--- src/rtl/mux4_scan_ctrl.sv ---
// Channel scanner around a 4:1 mux: steps sel over the enabled channels,
// waits a settle time on each, samples y_in and reports a 4-bit result word.
module mux4_scan_ctrl #(
  parameter int SETTLE_CYCLES = 2,
  parameter int CNT_W         = 4
) (
  input  logic       clk,
  input  logic       rst,
  input  logic       start,
  input  logic [3:0] chan_mask,
  input  logic       y_in,
  output logic [1:0] sel,
  output logic [3:0] sample,
  output logic       valid,
  output logic       busy
);

  typedef enum logic [1:0] {
    IDLE,
    SETTLE,
    DONE
  } state_t;

  localparam logic [CNT_W-1:0] CNT_INIT = CNT_W'(SETTLE_CYCLES);

  state_t           state;
  logic [3:0]       mask;
  logic [3:0]       shadow;
  logic [CNT_W-1:0] cnt;

  logic [1:0] first_idx;
  logic [1:0] next_idx;
  logic       has_next;

  // lowest enabled channel of the incoming mask (0 when mask is empty)
  always_comb begin
    first_idx = '0;
    for (int k = 3; k >= 0; k--) begin
      if (chan_mask[k]) first_idx = 2'(k);
    end
  end

  // next enabled channel strictly above the current sel
  always_comb begin
    next_idx = sel;
    has_next = 1'b0;
    for (int k = 3; k >= 0; k--) begin
      if (mask[k] && (k > int'(sel))) begin
        next_idx = 2'(k);
        has_next = 1'b1;
      end
    end
  end

  always_ff @(posedge clk or posedge rst) begin
    if (rst) begin
      state  <= IDLE;
      sel    <= '0;
      sample <= '0;
      valid  <= 1'b0;
      busy   <= 1'b0;
      mask   <= '0;
      shadow <= '0;
      cnt    <= '0;
    end else begin
      valid <= 1'b0;
      case (state)
        IDLE: begin
          if (start) begin
            mask   <= chan_mask;
            shadow <= '0;
            busy   <= 1'b1;
            sel    <= first_idx;
            cnt    <= CNT_INIT;
            state  <= (chan_mask != 4'b0) ? SETTLE : DONE;
          end
        end
        SETTLE: begin
          if (cnt != '0) begin
            cnt <= cnt - 1'b1;
          end else begin
            shadow[sel] <= y_in;
            if (has_next) begin
              sel <= next_idx;
              cnt <= CNT_INIT;
            end else begin
              state <= DONE;
            end
          end
        end
        DONE: begin
          sample <= shadow;
          valid  <= 1'b1;
          busy   <= 1'b0;
          state  <= IDLE;
        end
        default: state <= IDLE;
      endcase
    end
  end

endmodule

--- config.mk ---
export PLATFORM = asap7
export DESIGN_NAME = mux4_scan_ctrl
export DESIGN_NICKNAME = d
export VERILOG_FILES = /design/src/rtl/mux4_scan_ctrl.sv
export SDC_FILE = /design/constraint.sdc
export NUM_CORES = 1
export LEC_CHECK = 0
export CAP_MARGIN = 20
export CORE_MARGIN = 0.5
export CORE_UTILIZATION = 35
export CORNER = TC
export CTS_CLUSTER_SIZE = 24
export DETAILED_ROUTE_END_ITERATION = 6
export DONT_BUFFER_PORTS = 1
export PLACE_DENSITY_LB_ADDON = 0.05
export SLEW_MARGIN = 15
export SYNTH_ARGS = -nofsm -noshare
export SYNTH_HDL_FRONTEND = slang
export SYNTH_SLANG_ARGS = --single-unit
export TNS_END_PERCENT = 50
--- constraint.sdc ---
# times in ps, capacitances in fF
create_clock -name clk -period 260 [get_ports clk]
set_input_delay 13 -clock clk [delete_from_list [all_inputs] [get_ports clk]]
set_output_delay 13 -clock clk [all_outputs]
set_load 1 [all_outputs]
# --- Word-level counts from Yosys, hierarchy flattened ---
# Cells that the tools add are included.
classes:
  add_sub_neg: 1
  magnitude_cmp: 5
  n_eq_ne: 8
  muxes: 32
  n_reduce_logical: 15
op_table:
  columns: ["cell", "count"]
  rows:
  - ["2-to-1 mux 2 bit", 14]
  - ["2-to-1 mux 4 bit", 5]
  - ["one-hot mux 4 bit (2 select lines)", 2]
  - ["AND reduction 3 bit", 3]
  - ["inequality test 2 bit (second input constant)", 4]
  - ["one-hot mux 2 bit (2 select lines)", 2]
  - ["nonzero test 4 bit", 2]
  - ["2-to-1 mux 1 bit", 6]
  - ["AND reduction 5 bit", 1]
  - ["bitwise mux 4 bit", 1]
  - ["> comparator 2 bit (first input constant)", 2]
  - ["logical AND 1 bit", 4]
  - ["inequality test 4 bit (second input constant)", 1]
  - ["AND reduction 2 bit", 2]
  - ["nonzero test 2 bit", 2]
  - ["subtractor 4 x 1 -> 4 bit (second input constant)", 1]
  - ["less-than comparator 2 x 3 -> 1 bit (second input constant)", 1]
  - ["inequality test 3 bit (second input constant)", 1]
  - ["demux 1 bit (select 2 bit)", 1]
  - ["== test 2 x 1 -> 1 bit (second input constant)", 1]
  - ["== test 2 bit (second input constant)", 1]
  - ["greater-or-equal comparator 2 x 1 -> 1 bit (second input constant)", 1]
  - ["> comparator 1 x 2 -> 1 bit (first input constant)", 1]
  - ["zero test 2 bit", 1]
  - ["one-hot mux 1 bit (2 select lines)", 1]
word_totals:
  ff_bits: 22
  inputBits: 8
  out_inout_bits: 8
  wordCells: 69

# --- Depth between registers and ports, before layout ---
# Gate-level depths: netlist of run 1.
logic_depth:
  ltp_word: 8
  depth_mapped: 6
  ltp_nobuf: 5

# --- Least setup slack after synthesis of run 1 ---
# Ideal clock, no wire load.
synth_path:
  path_kind: "register -> register"
  startpoint: "register cnt[1]"
  endpoint: "register sel[0]"
  setup_time_ps: 23.3
  arrival_time_ps: 220.0
  required_time_ps: 236.7
  setup_slack_ps: 16.6
  path_stages_with_launch: 6
  n_path_buf: 0
  path_cell_list: "DFFASRHQNx1 AND4x2 OR3x2 AND2x4 OA211x2 AOI21x1"
synth_via:
  elab_chain_cells: 3
synth_rtl:
  columns: ["item", "line_no", "rtl"]
  rows:
  - ["from (decl)", "29", "logic [CNT_W-1:0] cnt;"]
  - ["from (signal assigned)", "80", "cnt <= cnt - 1'b1;"]
  - ["nonzero test 4 bit", "79", "if (cnt != '0) begin"]
  - ["inequality test 2 bit (no line)", null, null]
  - ["AND reduction 5 bit (no line)", null, null]
  - ["to (signal assigned)", "73", "sel <= first_idx;"]
  - ["to (signal assigned)", "84", "sel <= next_idx;"]
  - ["to (decl)", "12", "output logic [1:0] sel,"]
# No other way between the ends.
# A chain may end at the register's enable or synchronous reset.

# --- Worst setup path in the final report of run 1 ---
layout_path:
  startpoint: "register cnt[2]"
  endpoint: "register sel[0]"
# The elaborated chain is that of the path after synthesis.

==> results of run 1 <==
how the worst min path moves through the flow:
stage,from,to,slack [ps],depth (start not counted)
final,start,state[0]$_DFFE_PP0P_,3,3
after global placement,chan_mask[3],mask[3]$_DFFE_PP0P_,24,1
after detailed placement,chan_mask[3],mask[3]$_DFFE_PP0P_,24,1
after global routing,start,state[0]$_DFFE_PP0P_,0.8,3
after floorplan,chan_mask[3],mask[3]$_DFFE_PP0P_,24,1
after CTS,start,state[0]$_DFFE_PP0P_,0.8,3
layout make-up:
cell class	count	area [um2]
Tap cell	50	1.46
Timing Repair Buffer	23	1.79
Inverter	22	1.01
Tie cell	21	0.919
Clock buffer	3	0.219
Multi-Input combinational cell	71	7.26
Clock inverter	1	0.0875
Fill cell	249	25.6
Sequential cell	21	7.96
worst register-to-register path: stages (launching register included):
cell and delay (ps):
DFFASRHQNx1 72, AND4x2 29, OR3x2 43, AND2x4 28, OA211x2 37, AOI21x1 13
cell usage after synthesis (3+ instances only):
master	instances
OA21x2	12
AO32x1	5
DFFASRHQNx1	21
NAND2x1	9
AO21x1	6
NOR2x1	3
AND3x1	6
OR3x1	8
OA211x2	3
AOI21x1	3
INVx1	20
power groups by stage:
stage          Clock, uW  Sequential, uW  Combinational [uW]
2_1_floorplan          0             172                 253
3_3_place_gp           0             180                 283
3_5_place_dp           0             180                 284
4_1_cts             47.5             176                 300
5_1_grt             49.7             178                 315
6_report            45.9             176                 299
state kept, by name, summed over array words and instances, names as in the netlist:
signal,cells
valid,1
busy,1
sel,2
state,2
shadow,4
cnt,4
mask,3
sample,4
layer usage:
metal / vias up / track usage
M1: 469 / -
M2: 693 / 0.159
M3: 41 / 0.140
M4: 7 / 0.0125
M5: 0 / 0.0160
M6: 0 / 0
M7: - / 0
per-stage QoR:
stage           util  worst slack [ps]
3_5_place_dp   0.417              22.7
6_report       0.447              17.0
4_1_cts        0.447              16.5
3_3_place_gp   0.417              26.0
5_1_grt        0.447              6.75
2_1_floorplan      -              16.6
cells by family (layout without fill, tap and decap cells):
logic type	Yosys count	in the layout
buffers and inverters	26	49
DFF	21	21
and+or+nand+nor	36	36
AOI/OAI and AO/OA	35	35
other	1	21
==> summary.md, run 1 <==
| Metric | Value |
|---|---|
| Status | completed |
| Mapped Avg Cell Area | 0.140 um2 |
| Crit path cell chain | AND4x2 -> OR3x2 -> AND2x4 -> OA211x2 -> AOI21x1 |
| Antenna diode count | 0 |
| Critical path destination | sel[0]$_DFFE_PP0P_ |
| Setup crit end kind | flip-flop |
| Comb power frac | 0.574 |
| Psw | 211 uW |
| Slowest CP cell | DFFASRHQNx1 |
| GRT Util Overall | 0.0677 |
| Sequential share of power | 0.338 |
| Final hold violation count | 0 |
| Crit Path Max Fanout | 5 |
| Clock sink total | 21 |
| CP Class | reg -> reg |
| Fraction of layout cells with a size suffix above 1 | 0.327 |
| # setup viols final | 0 |
| Total power draw | 521 uW |
| Power Dens Cells | 25200 mW/mm2 |
| # DRC | 0 |
| Ys async rst share | 1.00 |
| Post-DR wirelength/cell | 1.47 um |
| Peak supply drop | 4800 uV |
| Worst-Margin Slew | 182 ps |
| M3 Routed Length | 156 um |
| First-pass GRT wire length | 509 um |
| H-tree depth | 1 |
| Area after DPL | 19.3 um2 |
| Pins Over Slew Limit | 0 |
| Hold slack | 3.21 ps |
| Wire length on M2 | 132 um |
| Core Area | 46.3 um2 |
| Largest net degree at the start of global routing | 22 |
| Clk pwr share | 0.088 |
| # hold bufs at CTS | 15 |
| RSZ-0062 raised after global routing | no |
| P&R area growth vs syn | 24.2% |
| Worst Reg-to-Reg Cells | 5 |
| Starting Density | 0.360 |
| Post-synthesis adder-cell area fraction | 0 |
| Crit path arrival time | 272 ps |
| Crit. path cell count | 5 |
| RD Place Congestion | 0.487 |
| Leak pwr | 0.0127 uW |
| CTS tree | done |
| Total of max-cap violations | 0 |
| # placed instances | 193 |
| CTS root buffer | BUFx2 |
| Iteration-0 DRC count of the detailed router | 14 |
| Final nets | 171 |
| Finished Layout Cells | 212 |
| Die Y | 7.90 um |
| Min-delay worst type | in -> reg |
| Post-CTS setup buffer count | 0 |
| Port Buf Inserts | 0 |
| Xor and xnor fraction of the mapped netlist area | 0 |
| DRT Pass-1 Iters | 3 |
| Simple-gate share of the synthesized area | 0.201 |
| Req. time, crit path | 289 ps |
| Die area | 62.4 um2 |
| Reg clk slew, reported paths | 41 ps |
| R2R setup slack | 17 ps |
| Clock latency on the worst-skew pair | 49 ps |
| Post-synth cell types | 30 |
| Register bit total from synthesis | 21 |
| Ports | 16 |
| Sw frac | 0.405 |
| Reg2reg end | sel[0]$_DFFE_PP0P_ |
| Combinational family with the most area after synthesis | compound AO/OA/AOI/OAI gates |
| Top routing layer used | M5 |
| Cell taking the most area after synthesis | DFFASRHQNx1 |
| Maximum clock rate | 4.12 GHz |
| Max incr delay on CP | 72 ps |
| Pint | 310 uW |
| Compound-Gate Fraction of Synth Area | 0.234 |
| Total grt overflow | 0 |
| DP HPWL | 237 um |
| Final setup TNS | 0 ps |
| CP startpoint kind | flip-flop |
| Tmin final | 243 ps |
| Critical path startpoint | cnt[2]$_DFFE_PP0P_ |
| Synth Warn # | 1 |
| Clk buf depth | 2 |
| Clk_skew | 5.88 ps |
| Gate Count Post-Synth | 119 |
| Vias in the first global route | 1132 |
| Clock buffer count from CTS | 3 |
| Seq/Total Area, Yosys | 0.478 |
| Reg2Reg Launch Point | cnt[2]$_DFFE_PP0P_ |
| Top cells by area, synth | DFFASRHQNx1 (48%), OA21x2 (7.3%), INVx1 (5.2%), NAND2x1 (4.7%), OR3x1 (4.2%) |
| Most frequent cells in the layout | DFFASRHQNx1 (21), TIEHIx1 (21), INVx1 (20) |
| Row count | 25 |
| Fin crit share | 0.935 |
| DRT antenna net count | 0 |
| Post-synth top area share | 0.478 |
| Vias per inst | 5.71 |
| Cts repair resizes | 0 |
| Fin area | 20.7 um2 |
| Synth Flop Type | DFFASRHQNx1 |
| Post-Syn Area | 16.7 um2 |
| Crit path max-delay family | simple AND/OR/NAND/NOR gates |
| M4 wire length | 16 um |
| Total Wirelength | 311 um |
| Relative slew slack | 0.431 |
| Vias | 1210 |
| DIE WIDTH | 7.90 um |
| Bufs and invs on worst path | 0 |
Power figures use the tool's default switching activity.
==> run 2, diff against run 1 <==
--- a/config.mk
+++ b/config.mk
@@ -7,11 +7,12 @@
 export LEC_CHECK = 0
 export CAP_MARGIN = 20
 export CORE_MARGIN = 0.5
-export CORE_UTILIZATION = 35
+export CORE_UTILIZATION = 50
 export CORNER = TC
 export CTS_CLUSTER_SIZE = 24
 export DETAILED_ROUTE_END_ITERATION = 6
 export DONT_BUFFER_PORTS = 1
+export MAX_ROUTING_LAYER = M5
 export PLACE_DENSITY_LB_ADDON = 0.05
 export SLEW_MARGIN = 15
 export SYNTH_ARGS = -nofsm -noshare
==> run 2 against run 1 <==
  * Worst hold slack worse by 1.6 ps
  * Utilization grew 18 points
  * Global-route usage grew 5.0 points
  * Combinational power shrank 2%
  * Register-to-register slack barely moved
  * Clock skew shrank 1.8 ps
  * Sequential cell count unchanged
  * Via count down 3.7%
  * Design area decreased by 2.3%
==> summary.md, run 2 (synthesis gave the netlist of run 1 again) <==
| Metric | Value |
|---|---|
| DIE WIDTH | 6.77 um |
| Die area | 45.9 um2 |
| Total Wirelength | 285 um |
| Total of max-cap violations | 0 |
| H-tree depth | 1 |
| Vias per inst | 5.80 |
| Clock latency on the worst-skew pair | 47 ps |
| Min-delay worst type | in -> async |
| First-pass GRT wire length | 498 um |
| CP startpoint kind | flip-flop |
| Status | completed |
| Crit path cell chain | AND4x2 -> OR3x2 -> AND2x4 -> OA211x2 -> AOI21x1 |
| Vias in the first global route | 1125 |
| Slowest CP cell | DFFASRHQNx1 |
| Die Y | 6.77 um |
| Leak pwr | 0.0124 uW |
| Crit path max-delay family | simple AND/OR/NAND/NOR gates |
| Max incr delay on CP | 73 ps |
| Port Buf Inserts | 0 |
| CP Class | reg -> reg |
| P&R area growth vs syn | 21.3% |
| Most frequent cells in the layout | DFFASRHQNx1 (21), TIEHIx1 (21), INVx1 (20) |
| Starting Density | 0.513 |
| Total grt overflow | 0 |
| Relative slew slack | 0.441 |
| Clk buf depth | 2 |
| Fill cells | 169 |
| GRT Util Overall | 0.117 |
| FF/Latch Area | 7.96 um2 |
| Final hold violation count | 0 |
| Crit path arrival time | 270 ps |
| Vias | 1165 |
| Largest net degree at the start of global routing | 22 |
| Worst-Margin Slew | 179 ps |
| Final setup TNS | 0 ps |
| Clock sink total | 21 |
| Cts repair resizes | 0 |
| Area occupied by multi-input gates | 7.26 um2 |
| Final nets | 168 |
| # DRC | 0 |
| R2R setup slack | 18 ps |
| Iteration-0 DRC count of the detailed router | 63 |
| Antenna diode count | 0 |
| Ports | 16 |
| Clock buffer count from CTS | 3 |
| DRT Pass-1 Iters | 3 |
| Pins Over Slew Limit | 0 |
| Setup crit end kind | flip-flop |
| Post-DR wirelength/cell | 1.42 um |
| RD Place Congestion | 0.536 |
| Reg clk slew, reported paths | 35 ps |
| CTS tree | done |
| CTS root buffer | BUFx2 |
| Peak supply drop | 12900 uV |
| Row count | 21 |
| Tmin final | 242 ps |
| Regs by FF count | cnt: 4 flops, sample: 4 flops, shadow: 4 flops |
| Maximum clock rate | 4.13 GHz |
| # placed instances | 184 |
| Finished Layout Cells | 201 |
| Crit Path Max Fanout | 5 |
| Power Dens Cells | 25400 mW/mm2 |
| RSZ-0062 raised after global routing | no |
| Core Area | 32.5 um2 |
| DRT antenna net count | 0 |
| DP HPWL | 215 um |
| # setup viols final | 0 |
| Fraction of layout cells with a size suffix above 1 | 0.314 |
| Bufs and invs on worst path | 0 |
| Clk_skew | 4.07 ps |
| Req. time, crit path | 288 ps |
| Hold slack | 1.65 ps |
| Fin crit share | 0.931 |
run 2: worst paths after layout:
| path | startpoint | end | cells past startpoint |
|---|---|---|---|
| worst max register to register | cnt[2]$_DFFE_PP0P_ | sel[0]$_DFFE_PP0P_ | 5 |
| worst min register to register | busy$_DFFE_PP0P_ | busy$_DFFE_PP0P_ | 1 |
| worst min-delay path | rst | sample[3]$_DFFE_PP0P_ | 2 |
| worst max-delay path | cnt[2]$_DFFE_PP0P_ | sel[0]$_DFFE_PP0P_ | 5 |
| min in group clk | chan_mask[0] | sel[0]$_DFFE_PP0P_ | 4 |
| max in group asynchronous | rst | mask[1]$_DFFE_PP0P_ | 2 |
run 2: layout make-up:
cell class / instances / area share
inverters: 22 / 0.0497
repair buffers: 20 / 0.0771
well taps: 42 / 0.0606
tie cells: 21 / 0.0454
clock buffers: 4 / 0.0144
multi-input cells: 71 / 0.359
flip-flops and latches: 21 / 0.394
run 2: power breakdown:
group          internal, uW  switching, uW  leakage (uW)
combinational           143            149       0.00848
clock                  15.7           28.2      0.000273
sequential              149           28.2       0.00361
total                   308            205        0.0124
run 2: per-stage QoR:
step / instance area [um2] / utilization / power [uW] / worst slack (ps)
after floorplan: 17.5 / - / 425 / 16.6
after global placement: 19.0 / 0.585 / 457 / 26.4
after detailed placement: 19.0 / 0.585 / 460 / 22.7
after CTS: 20.1 / 0.621 / 514 / 19.0
after global routing: 20.2 / 0.623 / 534 / 13.1
final: 20.2 / 0.623 / 513 / 18.0
run 2: routing by layer:
| metal | routed length [um] | global-route usage | part of all wire | vias up |
|---|---|---|---|---|
| M1 | - | - | - | 463 |
| M2 | 112 | 0.214 | 0.39 | 627 |
| M3 | 144 | 0.185 | 0.51 | 65 |
| M4 | 20 | 0.0154 | 0.070 | 10 |
| M5 | 7 | 0.0290 | 0.025 | 0 |
| M6 | 0 | - | 0 | 0 |
| M7 | 0 | - | 0 | - |
run 2: what timing repair did:
action | CTS | global route
hold buffers | 12 | 1
setup buffers | 0 | 0
endpoints found under the setup margin | 0 | 0
hold endpoints to repair | 33 | 1
==> run 3, diff against run 2 <==
--- a/config.mk
+++ b/config.mk
@@ -9,6 +9,7 @@
 export CORE_MARGIN = 0.5
 export CORE_UTILIZATION = 50
 export CORNER = TC
+export CTS_BUF_LIST = BUFx4_ASAP7_75t_R BUFx8_ASAP7_75t_R
 export CTS_CLUSTER_SIZE = 24
 export DETAILED_ROUTE_END_ITERATION = 6
 export DONT_BUFFER_PORTS = 1
==> run 3 against run 2 <==
  * Routed wire length shrank 0.35%
  * Cell count fell by 0.50%
  * Critical path depth unchanged
  * Combinational power barely moved
  * Worst hold slack got worse by 3.8 ps
  * Via count rose by 0.17%
  * Clock power grew 28%
  * Maximum frequency grew 2.2%
  * The flow now finishes with violations (hold timing)
  * Utilization grew 0.13 points
  * Register-to-register slack improved by 5 ps
  * Sequential power about the same
==> summary.md, run 3 (synthesis gave the netlist of run 1 again) <==
| Metric | Value |
|---|---|
| Status | complete, but fails checks |
| Failing checks | hold timing |
| Die area | 45.9 um2 |
| Post-DR wirelength/cell | 1.42 um |
| Req. time, crit path | 294 ps |
| First-pass GRT wire length | 494 um |
| CTS root buffer | BUFx4 |
| Core Area | 32.5 um2 |
| Worst Reg-to-Reg Cells | 5 |
| Clk_skew | 2.77 ps |
| Total Wirelength | 284 um |
| H-tree depth | 1 |
| RD Place Congestion | 0.536 |
| Min-delay worst type | in -> async |
| Antenna diode count | 0 |
| Clock latency on the worst-skew pair | 52 ps |
| Total grt overflow | 0 |
| Die Y | 6.77 um |
| Fraction of layout cells with a size suffix above 1 | 0.310 |
| Fin crit share | 0.910 |
| Final setup TNS | 0 ps |
| Slowest CP cell | DFFASRHQNx1 |
| # DRC | 0 |
| CP startpoint kind | flip-flop |
| Final hold violation count | 2 |
| Leak pwr | 0.0125 uW |
| Largest net degree at the start of global routing | 22 |
| Top routing layer used | M5 |
| Regs by FF count | cnt: 4 flops, sample: 4 flops, shadow: 4 flops |
| Vias | 1167 |
| RSZ-0062 raised after global routing | no |
| M3 Routed Length | 143 um |
| Clk pwr share | 0.107 |
| Clock buffer count from CTS | 3 |
| Clk buf depth | 2 |
| Maximum clock rate | 4.22 GHz |
| Sequential share of power | 0.338 |
| M4 wire length | 19 um |
| Vias per inst | 5.84 |
| Port Buf Inserts | 0 |
| DRT Pass-1 Iters | 2 |
| Crit Path Max Fanout | 5 |
| DIE WIDTH | 6.77 um |
| Critical path startpoint | cnt[2]$_DFFE_PP0P_ |
| Vias in the first global route | 1130 |
| Crit path cell chain | AND4x2 -> OR3x2 -> AND2x4 -> OA211x2 -> AOI21x1 |
| Psw | 204 uW |
| Clock sink total | 21 |
| Tmin final | 237 ps |
| P&R area growth vs syn | 21.6% |
| Worst-Margin Slew | 180 ps |
| CP Class | reg -> reg |
| Row count | 21 |
| Peak supply drop | 13300 uV |
| Crit path arrival time | 271 ps |
| Relative slew slack | 0.438 |
| Pint | 320 uW |
| Iteration-0 DRC count of the detailed router | 56 |
| Ports | 16 |
| Comb power frac | 0.555 |
| GRT Util Overall | 0.116 |
| Wire length on M2 | 115 um |
| # setup viols final | 0 |
| Starting Density | 0.513 |
| Fill cells | 168 |
| Reg clk slew, reported paths | 23 ps |
| Core Util, Final | 0.624 |
| Max incr delay on CP | 69 ps |
| Reg2reg end | sel[0]$_DFFE_PP0P_ |
| R2R setup slack | 23 ps |
| Final nets | 167 |
| Reg2Reg Launch Point | cnt[2]$_DFFE_PP0P_ |
| Sw frac | 0.390 |
| DP HPWL | 215 um |
| Power Dens Cells | 25900 mW/mm2 |
| DRT antenna net count | 0 |
| CTS tree | done |
| Hold slack | -2.19 ps |
| Total of max-cap violations | 0 |
| Pins Over Slew Limit | 0 |
| Most frequent cells in the layout | DFFASRHQNx1 (21), TIEHIx1 (21), INVx1 (20) |
| Setup crit end kind | flip-flop |
==> run 3: power groups by stage <==
stage | Sequential [uW] | Clock [uW] | Combinational, uW
after detailed placement | 180 | 0 | 280
final | 177 | 56.0 | 291
after global routing | 179 | 59.3 | 308
after CTS | 177 | 56.8 | 292
after floorplan | 172 | 0 | 253
after global placement | 179 | 0 | 278
==> run 3: cell type report <==
cell class              count  area [um2]  area share
clock buffers               4       0.408      0.0201
flip-flops and latches     21        7.96       0.393
well taps                  42        1.22      0.0604
repair buffers             19        1.49      0.0734
tie cells                  21       0.919      0.0453
multi-input cells          71        7.26       0.358
inverters                  22        1.01      0.0496
==> run 3: worst max-delay path: cells and delay by family, from the launching register on <==
family,cells,cell delay (ps)
compound gates,2,50
simple gates,3,100
flops,1,69
==> run 3: stage by stage <==
| stage | instance area, um2 | worst slack [ps] | total power [uW] | instances |
|---|---|---|---|---|
| floorplan | 17.5 | 16.6 | 425 | 139 |
| global placement | 19.0 | 26.4 | 457 | 184 |
| detailed placement | 19.0 | 22.7 | 460 | 184 |
| CTS | 20.3 | 24.0 | 526 | 200 |
| global route | 20.3 | 17.4 | 546 | 200 |
| finish | 20.3 | 23.3 | 524 | 200 |
==> run 3: worst max path at each step <==
stage	slack, ps	endpoint	cells past startpoint
2_1_floorplan	17	sel[0]$_DFFE_PP0P_	5
3_3_place_gp	26	sel[0]$_DFFE_PP0P_	5
3_5_place_dp	23	sel[0]$_DFFE_PP0P_	5
4_1_cts	24	sel[0]$_DFFE_PP0P_	5
5_1_grt	17	sel[1]$_DFFE_PP0P_	6
6_report	23	sel[0]$_DFFE_PP0P_	5
==> run 3: routing by layer <==
metal	track usage	vias to the layer above
M1	-	461
M2	0.214	633
M3	0.182	64
M4	0.0145	9
M5	0.0290	0
M6	-	0
M7	-	-
==> run 3: what timing repair did <==
item / CTS / global route
endpoints found under the hold margin: 33 / 0
setup buffers: 0 / 0
hold buffers: 12 / 0
gates resized for setup: 0 / 0
